$ cat config.mk
export PLATFORM = ihp-sg13g2
export DESIGN_NAME = dmem_access_arbiter
export DESIGN_NICKNAME = d
export VERILOG_FILES = /design/src/rtl/dmem_access_arbiter.sv
export SDC_FILE = /design/constraint.sdc
export NUM_CORES = 1
export LEC_CHECK = 0
export BUFFER_PORTS_ARGS = -buffer_cell sg13g2_buf_2
export CORE_MARGIN = 20
export CORE_UTILIZATION = 45
export DETAILED_ROUTE_END_ITERATION = 12
export GPL_TIMING_DRIVEN = 0
export PLACE_DENSITY = 0.77
export SYNTH_ARGS = -nofsm -noshare
export SYNTH_HDL_FRONTEND = slang
export SYNTH_SLANG_ARGS = --single-unit
$ cat constraint.sdc
create_clock -name clock -period 1 [get_ports clock]
set_input_delay 0.1 -clock clock [delete_from_list [all_inputs] [get_ports clock]]
set_output_delay 0.1 -clock clock [all_outputs]
set_load 0.005 [all_outputs]
$ cat src/rtl/dmem_access_arbiter.sv
// dmem_access_arbiter: round-robin sharing of a single-port data memory between CPU and DMA/debug ports
// Sub-word stores are turned into read-modify-write sequences, so the memory only ever sees full-word writes.
// Ports:
//   clock, reset_n                        rising-edge clock, asynchronous active-low reset
//   c_req/c_we/c_addr/c_be/c_wdata/c_ack  CPU port (req held until the one-cycle ack)
//   d_req/d_we/d_addr/d_be/d_wdata/d_ack  DMA/debug port, same protocol
//   rdata                                 word read by the completed access, valid with *_ack
//   busy                                  high whenever an access is in progress
//   mem_addr/mem_write/mem_wdata/mem_len  drive the memory's addr/write/data/length inputs
//   mem_rdata                             combinational read data from the memory
module dmem_access_arbiter #(
    parameter int         AW        = 7,
    parameter logic [1:0] WR_ON     = 2'b01,
    parameter logic [1:0] WR_OFF    = 2'b00,
    parameter logic [2:0] LEN_DWORD = 3'b000
) (
    input  logic          clock,
    input  logic          reset_n,
    input  logic          c_req,
    input  logic          c_we,
    input  logic [AW-1:0] c_addr,
    input  logic [3:0]    c_be,
    input  logic [31:0]   c_wdata,
    output logic          c_ack,
    input  logic          d_req,
    input  logic          d_we,
    input  logic [AW-1:0] d_addr,
    input  logic [3:0]    d_be,
    input  logic [31:0]   d_wdata,
    output logic          d_ack,
    output logic [31:0]   rdata,
    output logic          busy,
    output logic [AW-1:0] mem_addr,
    output logic [1:0]    mem_write,
    output logic [31:0]   mem_wdata,
    output logic [2:0]    mem_len,
    input  logic [31:0]   mem_rdata
);
    typedef enum logic [1:0] {IDLE, RD, WR, ACK} state_t;
    state_t      state;
    logic        last_grant;
    logic        gnt;
    logic        l_we;
    logic [3:0]  l_be;
    logic [31:0] l_wdata;
    logic        pick_d;
    logic [31:0] merged;
    // On a conflict the port that was not granted last time wins.
    assign pick_d  = d_req && (!c_req || !last_grant);
    assign mem_len = LEN_DWORD;
    // Write word for the RMW: enabled lanes from the store data, the rest from the word being read.
    always_comb begin
        merged = mem_rdata;
        for (int i = 0; i < 4; i++)
            merged[8*i +: 8] = l_be[i] ? l_wdata[8*i +: 8] : mem_rdata[8*i +: 8];
    end
    always_ff @(posedge clock or negedge reset_n) begin
        if (!reset_n) begin
            state      <= IDLE;
            last_grant <= 1'b1;
            gnt        <= 1'b0;
            l_we       <= 1'b0;
            l_be       <= 4'h0;
            l_wdata    <= 32'h0;
            c_ack      <= 1'b0;
            d_ack      <= 1'b0;
            busy       <= 1'b0;
            rdata      <= 32'h0;
            mem_addr   <= '0;
            mem_write  <= WR_OFF;
            mem_wdata  <= 32'h0;
        end else begin
            case (state)
                IDLE: if (c_req || d_req) begin
                    gnt        <= pick_d;
                    last_grant <= pick_d;
                    l_we       <= pick_d ? d_we : c_we;
                    l_be       <= pick_d ? d_be : c_be;
                    l_wdata    <= pick_d ? d_wdata : c_wdata;
                    mem_addr   <= pick_d ? d_addr : c_addr;
                    busy       <= 1'b1;
                    state      <= RD;
                end
                RD: begin
                    rdata <= mem_rdata;
                    // A store with no enabled bytes completes like a load and never writes.
                    if (l_we && l_be != 4'h0) begin
                        mem_wdata <= merged;
                        mem_write <= WR_ON;
                        state     <= WR;
                    end else begin
                        c_ack <= !gnt;
                        d_ack <= gnt;
                        state <= ACK;
                    end
                end
                WR: begin
                    mem_write <= WR_OFF;
                    c_ack     <= !gnt;
                    d_ack     <= gnt;
                    state     <= ACK;
                end
                default: begin
                    c_ack <= 1'b0;
                    d_ack <= 1'b0;
                    busy  <= 1'b0;
                    state <= IDLE;
                end
            endcase
        end
    end
endmodule

==> Word level (Yosys, flattened, before mapping) <==
Index checks and enable logic that the tools add are counted.
Widths: inputs -> output; s select.
{ "word_totals": {"output_inout_bits": 79, "input_bits": 124, "reg_bits": 117, "wordCells": 55} }
{ "op_classes": {"reduce_logical": 16, "n_bitwise": 2, "n_mux": 19, "eq_ne": 5} }
{ "op_table": {"columns": ["operator", "n"], "rows": [
  ["$mux 32", 1],
  ["$mux 8", 4],
  ["$reduce_and 2->1", 5],
  ["$mux 7", 1],
  ["$ne 2x2->1 const B", 3],
  ["$pmux 1 s3", 2],
  ["$pmux 2 s3", 1],
  ["$mux 1", 5],
  ["$mux 2", 2],
  ["$mux 4", 1],
  ["$pmux 2 s2", 1],
  ["$reduce_bool 4->1", 1],
  ["$logic_not 1->1", 3],
  ["$eq 2x1->1 const B", 1],
  ["$eq 2x2->1 const B", 1],
  ["$logic_and 1x1->1", 2],
  ["$logic_not 2->1", 1],
  ["$logic_or 1x1->1", 2],
  ["$not 1->1", 2],
  ["$pmux 1 s2", 1],
  ["$reduce_bool 2->1", 1],
  ["$reduce_or 2->1", 1]
]} }

==> Longest topological paths before layout <==
Gate-level depths: netlist (run 1).
{ "logic_depth": {"ltp_word": 4, "mapped_depth": 6, "mapped_depth_nobuf": 4} }

==> Worst setup path after synthesis (run 1) <==
No wires, ideal clock.
{ "synth_path": {"path_kind": "reg2reg", "from": "register l_be[3]", "to": "register mem_wdata[10]", "period_less_slack_ps": 981, "path_buffers": 2, "t_required_ps": 878, "path_stages_with_launch": 7, "path_slack_ps": 19, "arrival_ps": 859, "cell_sequence": "dfrbpq_1 buf_16 nor4_2 nor2b_2 nand2_2 buf_8 mux2_1"} }
{ "synth_via": {"elab_chain_len": 3} }
{ "synth_lines": {"columns": ["item", "line", "rtl"], "rows": [
  ["from (decl)", "44", "logic [3:0] l_be;"],
  ["from (signal assigned)", "78", "l_be <= pick_d ? d_be : c_be;"],
  ["$reduce_bool 4->1", "87", "if (l_we && l_be != 4'h0) begin"],
  ["$logic_and 1x1->1", "87", null],
  ["$reduce_and 2->1 (no source line)", null, null],
  ["to (signal assigned)", "88", "mem_wdata <= merged;"],
  ["to (decl)", "35", "output logic [31:0] mem_wdata,"]
]} }
Every way passes these cells.
A chain may end at the register's enable or synchronous reset.

==> Final worst setup path (run 1) <==
{ "layout_path": {"from": "register l_be[0]", "to": "register mem_wdata[30]"} }
Same word-level chain as after synthesis.

==> metrics.cfg, run 1 <==
[synthesis]
syn_inst = 407
avgSynthCellArea_um2 = 22.9
synth_top_cell_area_share = 0.610
netlist-cell-type-count = 26
seq_area_frac_synth = 0.610
synth.top_cells.by_area = dfrbpq_1 (61%), mux2_1 (17%), nand2_1 (7.2%)
syn_area_um2 = 9320
synth_warnings = 1
yosysTopAreaCell = dfrbpq_1
ys_ff_latch = 116

[worst_setup_path]
start_kind = flop
worstPathRequired_ps = 1240
cp-end-kind = flop
crit_buf_inv = 4
cp_common_cell = buf_8
crit_family = buffers and inverters
max_stage_delay_ps = 180
arrival_ps = 1300
path_class = reg -> reg
cp_max_fo = 6
cp_cell_sequence = buf_8 -> nor4_2 -> nor2b_2 -> nand2_2 -> buf_8 -> buf_1 -> buf_8 -> mux2_2
cpMaxStageDelayCell = dfrbpq_1

[timing]
max_slew.worst_pin.slew_ps = 264
setup_ws_ps = -59.9
timing.fmax_mhz = 943
finalCritPeriodShare = 1.06
fanout_violations = 1
hold_viol = 0
layout_min_cycle_time_ps = 1060
tns_ps = -1020
drv_slew = 0
rsz0062_at_grt = yes
finalSetupViolations = 32
slew_headroom = 0.895
skew_ps = 16.0

[final_layout]
layout.nets = 981
final_cell_mix = buf_2 (209), dlygate4sd3_1 (120), dfrbpq_1 (110)
drive_gt1_frac = 0.381
diodes = 0
syn2layout_area_growth_pct = 72.8
fill_cells = 645
final_cell_area_um2 = 16100
final_common_cell = buf_2

[min_path]
hp-class = in -> reg

[route]
drc_errors = 0
dr.first_iter.drc_count = 411
ant_nets = 0
wl_um = 31600
num_vias = 5290
wl_per_cell_um = 36.5
vias_per_cell = 6.10
dr.pass1.iters = 5

[die]
dieArea_um2 = 33800
dieWidth_um = 184
start_util = 0.464
fp.dieH_um = 184
nWellTaps = 0
io_pins = 203
num_rows = 37
coreArea_um2 = 20100

[global_routing]
grt_start_max_net_pins = 17
grt_pass1_wl_um = 44700
antenna_found_initial = 0
grt_pass1_vias = 5329
grt_usage = 0.123
overflow = 0

[power_and_ir_drop]
vdd_drop_max_mv = 25.1
powerDensity_nw_per_um2 = 1540
power_leakage_nw = 465
p_total_mw = 24.8

[clock_network]
htreeDepth = 5
cts_tree = done
clk_pin_slew_ps = 30
clock_latency_ps = 370
cts_num_sinks = 116
cts_buffer_depth = 3
cts_buffers = 49
clock-root-buffer = buf_8

[placed_design]
place.gp.congestion = 0.578
dpl.hpwl_um = 19600
io_buffers = 198
place_area_um2 = 11500

[outcome]
status = complete, but fails checks
failed_checks = max-fanout violations, negative setup slack

[flow_run]
maxCapViolations = 0

-- layer usage --
metal	part of all wire	wire length, um	global-route usage	up-vias
Metal1	-	-	-	2445
Metal2	0.54	17000	0.340	2544
Metal3	0.37	11700	0.160	295
Metal4	0.093	2950	0.0168	6
Metal5	0.00041	13	0	-
-- sequential cells by signal, indices dropped and copies added (netlist names), 2 cells and up --
| register | flops |
|---|---|
| l_be | 4 |
| l_wdata | 32 |
| mem_addr | 7 |
| rdata | 32 |
| state | 2 |
| mem_wdata | 32 |
-- timing repair --
item | 4_1_cts | 5_1_grt
resized for setup | 88 | 39
endpoints found under the setup margin | 110 | 93
pin swaps | 12 | 30
hold buffers | 120 | 0
setup buffers | 23 | 18
endpoints found under the hold margin | 76 | 0
-- stage by stage --
step	util	worst slack (ps)	hold WS, ps	cells
final	0.802	-59.9	48.7	867
after global routing	0.802	-119	49.4	867
after CTS	0.781	-71.9	29.8	851
after detailed placement	0.571	-713	274	652
after global placement	0.555	-749	269	608
after floorplan	-	19.5	197	410
-- final timing paths --
check                            startpoint       endpoint  slack [ps]  cells after the start
min in group asynchronous           reset_n      rdata[23]         110                      2
worst max register to register      l_be[0]  mem_wdata[30]         -60                      8
worst max-delay path                l_be[0]  mem_wdata[30]         -60                      8
max in group asynchronous           reset_n  mem_wdata[11]         340                      4
worst min register to register  l_wdata[21]    l_wdata[21]         280                      2
worst min-delay path                  c_req       state[0]          50                      4
-- logic make-up (layout without fill, tap and decap cells) --
kind of cell | count (synthesis) | count (layout) | share of synthesized area
compound gates | 52 | 52 | 0.0602
buf+inv | 32 | 489 | 0.0466
flops | 116 | 116 | 0.610
mux | 96 | 96 | 0.189
other cells | 1 | 4 | 0.000779
simple gates | 110 | 110 | 0.0931
-- where the power goes --
part	internal (mW)	switching, mW
combinational	4.66	3.03
clock	4.77	1.97
sequential	9.52	0.889
total	18.9	5.89
-- cell type report --
| class | count | area (um2) | share of cell area |
|---|---|---|---|
| inverters | 3 | 18.1 | 0.00113 |
| flip-flops and latches | 116 | 5690 | 0.354 |
| clock buffers | 49 | 1500 | 0.0935 |
| multi-input cells | 258 | 3200 | 0.199 |
| tie cells | 4 | 29.0 | 0.00180 |
| repair buffers | 404 | 5120 | 0.318 |
| plain buffers | 21 | 461 | 0.0286 |
| clock inverters | 12 | 65.3 | 0.00406 |
-- Yosys cell counts --
library cell,count
inv_2,1
nor3_1,1
nor2_1,1
nand2b_1,1
and3_1,2
nor2b_2,1
mux2_1,85
tielo,1
buf_8,4
or2_1,2
a22oi_1,46
dfrbpq_1,116
mux2_2,11
nand3_1,4
nor2_2,2
nor4_2,1
o21ai_1,4
nand2_2,1
inv_1,2
a21o_1,2
buf_16,3
buf_2,14
nand2_1,92
nand3b_1,1
or3_2,1
buf_1,8
-- worst reg2reg max path, delay by kind of cell, from the launching register on --
family / cells / stage delay [ps]
multiplexers: 1 / 160
AND/OR/NAND/NOR: 3 / 260
flip-flops: 1 / 180
buffers and inverters: 4 / 360
Note: power is estimated with default switching activity, not from simulation.
==> inputs of run 2 (changes only) <==
ABC_AREA = 1   (was not set)
==> metrics.cfg, run 2 <==
[route]
wl_um = 33900
num_vias = 6208
route.metal3.wl_um = 12300
vias_per_cell = 5.93
wl_per_cell_um = 32.4
wl_metal4_um = 3060
dr.first_iter.drc_count = 506
ant_nets = 0
dr.pass1.iters = 5
drc_errors = 0
wl_metal2_um = 18500

[die]
dieArea_um2 = 34500
nWellTaps = 0
fp.dieH_um = 186
dieWidth_um = 186
num_rows = 37
coreArea_um2 = 20300
start_util = 0.469
io_pins = 203

[clock_network]
cts_num_sinks = 116
clock_latency_ps = 370
cts_buffers = 49
clk_pin_slew_ps = 30
cts_buffer_depth = 3
htreeDepth = 5
clock-root-buffer = buf_8
cts_tree = done

[placed_design]
io_buffers = 198
place_area_um2 = 11800
place_inst = 845
dpl.hpwl_um = 20500
place.gp.congestion = 0.587
dp_slack_ps = -813

[power_and_ir_drop]
p_total_mw = 24.6
vdd_drop_max_mv = 25.0
powerDensity_nw_per_um2 = 1470
power_leakage_nw = 444

[synthesis]
ys_ff_latch = 116
syn_inst = 591
yosysMostFrequentCell = nand2_1
synthTopCellsByCount = nand2_1 (204), dfrbpq_1 (116), o21ai_1 (66)
seq_area_frac_synth = 0.595
synth_warnings = 1
synth.top_cells.by_area = dfrbpq_1 (60%), nand2_1 (16%), o21ai_1 (6.3%)
synth_top_cell_area_share = 0.595
netlist-cell-type-count = 19
syn_area_um2 = 9550
avgSynthCellArea_um2 = 16.2
synth_top_flop_cell = dfrbpq_1
yosysTopAreaCell = dfrbpq_1

[final_layout]
diodes = 0
final_cell_mix = buf_2 (210), nand2_1 (162), dlygate4sd3_1 (120)
drive_gt1_frac = 0.350
largestRegisters = l_wdata (32), mem_wdata (32), rdata (32)
layout.nets = 1161
final_cell_area_um2 = 16700
syn2layout_area_growth_pct = 75.0
fin_cells = 1047
final_common_cell = buf_2
final_core_util = 0.821

[timing]
slew_headroom = 0.903
finalSetupViolations = 71
skew_ps = 9.82
timing.fmax_mhz = 847
setup_ws_ps = -181
hold_viol = 0
layout_min_cycle_time_ps = 1180
hold_slack_ps = 104
tns_ps = -6850
finalCritPeriodShare = 1.18
max_slew.worst_pin.slew_ps = 242
drv_slew = 0
fanout_violations = 1
rsz0062_at_grt = yes

[global_routing]
antenna_found_initial = 0
grt_start_max_net_pins = 17
grt_usage = 0.126
grt_pass1_vias = 6063
grt_pass1_wl_um = 47500
overflow = 0

[outcome]
status = complete, but fails checks
failed_checks = max-fanout violations, negative setup slack

[worst_setup_path]
start_kind = flop
cp_max_fo = 8
path_class = reg -> reg
cp-end-kind = flop
arrival_ps = 1410
worstPathRequired_ps = 1230

[flow_run]
maxCapViolations = 0

[min_path]
hp-class = in -> reg

run 2: cell types whose count changed after synthesis, moves of 5 or more:
cell	delta
nand2_1	+112
nand3_1	+44
o21ai_1	+62
a22oi_1	-46
buf_8	+5
mux2_2	-11
inv_1	+39
nor2_1	+33
a21oi_1	+32
buf_1	+7
mux2_1	-83
run 2: cell type report:
class,count,area (um2)
Sequential cell,116,5690
Buffer,36,720
Clock buffer,49,1500
Timing Repair Buffer,394,5120
Fill cell,649,3630
Multi-Input combinational cell,395,3350
Clock inverter,12,65.3
Tie cell,4,29.0
Inverter,41,227
run 2: layer usage:
metal | vias to the layer above | GRT usage | part of all wire
Metal1 | 2891 | - | -
Metal2 | 2959 | 0.348 | 0.55
Metal5 | - | 0 | 0.00015
Metal4 | 4 | 0.0154 | 0.090
Metal3 | 354 | 0.166 | 0.36
run 2: worst paths after layout:
kind / start / to / slack, ps / depth (start not counted)
worst max-delay path: state[0] / mem_wdata[23] / -180 / 9
min in group asynchronous: reset_n / mem_wdata[29] / 240 / 3
worst min register to register: mem_wdata[3] / mem_wdata[3] / 290 / 2
worst max register to register: state[0] / mem_wdata[23] / -180 / 9
worst min-delay path: c_req / state[0] / 100 / 5
max in group asynchronous: reset_n / rdata[11] / 210 / 5
run 2: critical path: stages, from the launching register on:
cell	delay (ps)
dfrbpq_2	200
nor2b_2	140
buf_8	100
nand3_1	80
buf_4	120
buf_8	90
buf_16	70
buf_16	70
buf_16	70
o21ai_1	110
run 2: kinds of logic after synthesis:
group / share of synthesized area
AND/OR/NAND/NOR: 0.234
multiplexers: 0.00380
flip-flops: 0.595
buffers and inverters: 0.0709
AO/OA/AOI/OAI: 0.0958
other: 0.000760
run 2: power breakdown:
part | total, mW | switching (mW) | internal (mW)
Sequential | 10.4 | 0.920 | 9.45
Clock | 6.74 | 1.97 | 4.77
Combinational | 7.45 | 3.55 | 3.90
Total | 24.6 | 6.44 | 18.1
run 2: what timing repair did:
action / in CTS / in global routing
hold buffers: 120 / 0
setup buffers: 15 / 10
pin swaps: 32 / 37
endpoints found under the hold margin: 79 / 0
setup endpoints to repair: 113 / 104
gates resized for setup: 114 / 63
==> inputs of run 3 (changes only) <==
GPL_TIMING_DRIVEN = not set   (was 0)
==> metrics.cfg, run 3 (synthesis gave the netlist of run 2 again) <==
[global_routing]
grt_start_max_net_pins = 17
antenna_found_initial = 0
grt_pass1_wl_um = 43400
grt_pass1_vias = 5902
overflow = 0
grt_usage = 0.114

[timing]
skew_ps = 9.26
rsz0062_at_grt = yes
finalCritPeriodShare = 1.02
drv_slew = 0
tns_ps = -44.1
fanout_violations = 1
setup_ws_ps = -16.7
timing.fmax_mhz = 984
max_slew.worst_pin.slew_ps = 232
finalSetupViolations = 7
layout_min_cycle_time_ps = 1020
slew_headroom = 0.907
hold_viol = 0

[die]
dieArea_um2 = 34500
start_util = 0.469
num_rows = 37
io_pins = 203
coreArea_um2 = 20300
dieWidth_um = 186
nWellTaps = 0
fp.dieH_um = 186

[clock_network]
clock-root-buffer = buf_8
clock_latency_ps = 370
cts_buffers = 49
cts_buffer_depth = 3
cts_num_sinks = 116
htreeDepth = 5
cts_tree = done
clk_pin_slew_ps = 30

[final_layout]
syn2layout_area_growth_pct = 65.4
drive_gt1_frac = 0.322
fin_cells = 1034
layout.nets = 1148
final_core_util = 0.777
final_common_cell = buf_2
final_cell_mix = buf_2 (222), nand2_1 (183), dlygate4sd3_1 (121)
largestRegisters = l_wdata (32), mem_wdata (32), rdata (32)
diodes = 0

[worst_setup_path]
cp-end-kind = flop
arrival_ps = 1260
cp_max_fo = 6
start_kind = flop
path_class = reg -> reg
worstPathRequired_ps = 1240

[min_path]
hp-class = in -> reg

[power_and_ir_drop]
switching_share = 0.255
combPwrFrac = 0.264
power_leakage_nw = 468
vdd_drop_max_mv = 16.5
powerDensity_nw_per_um2 = 1470
pwr-share-seq = 0.446
p_total_mw = 23.1
power_switching_mw = 5.89
clkPwrFrac = 0.290
power.internal_mw = 17.2

[placed_design]
dp_slack_ps = -51.4
dpl.hpwl_um = 19200
place_inst = 843
place.gp.congestion = 0.592
io_buffers = 198

[route]
wl_metal2_um = 16800
dr.first_iter.drc_count = 412
ant_nets = 0
wl_metal4_um = 2090
dr.pass1.iters = 5
num_vias = 5989
drc_errors = 0
wl_per_cell_um = 29.5
route.metal3.wl_um = 11500
routed.top_layer = Metal5
wl_um = 30500
vias_per_cell = 5.79

[outcome]
failed_checks = max-fanout violations, negative setup slack
status = complete, but fails checks

[flow_run]
maxCapViolations = 0

==> run 3: path summary, 6_finish.rpt <==
kind,from,slack [ps],end,cells after the start
worst min register to register,mem_wdata[21],290,mem_wdata[21],2
worst max register to register,state[1],-20,l_wdata[27],7
min in group asynchronous,reset_n,380,l_wdata[3],2
worst max-delay path,state[1],-20,l_wdata[27],7
max in group asynchronous,reset_n,190,l_wdata[25],4
worst min-delay path,c_req,40,state[0],5
==> run 3: final cells by class <==
cell class                      instances  area (um2)
Fill cell                             756        4550
Inverter                               41         223
Tie cell                                4        29.0
Timing Repair Buffer                  417        5010
Multi-Input combinational cell        395        3280
Clock inverter                         12        65.3
Sequential cell                       116        5690
Clock buffer                           49        1500
==> run 3: timing repair <==
action / 4_1_cts / 5_1_grt
pin swaps: 0 / 19
endpoints found under the setup margin: 19 / 99
setup buffers: 0 / 10
hold buffers: 121 / 0
gates resized for setup: 6 / 66
endpoints found under the hold margin: 80 / 0
==> run 3: critical path, stage by stage (launching register included) <==
cell	delay [ps]
dfrbpq_2	200
nor2_2	100
o21ai_1	140
nor2_2	130
buf_8	120
buf_2	90
nand2_1	70
nand3_1	50
==> run 3: routing by layer <==
metal   GRT usage  vias up
Metal3      0.155      261
Metal2      0.314     2865
Metal1          -     2859
Metal5          0        -
Metal4    0.00854        4
==> run 3: power by group through the flow <==
stage	sequential [mW]	combinational (mW)	clock, mW
2_1_floorplan	10.1	2.70	0
3_3_place_gp	10.2	4.95	0
5_1_grt	10.5	6.68	6.98
6_report	10.3	6.12	6.71
4_1_cts	10.2	5.51	6.71
3_5_place_dp	10.3	5.13	0
==> run 3: stage by stage <==
step	area, um2	hold slack (ps)
global route	15800	20.8
CTS	15400	3.32
finish	15800	36.3
floorplan	9570	197
global placement	11800	276
detailed placement	11800	280
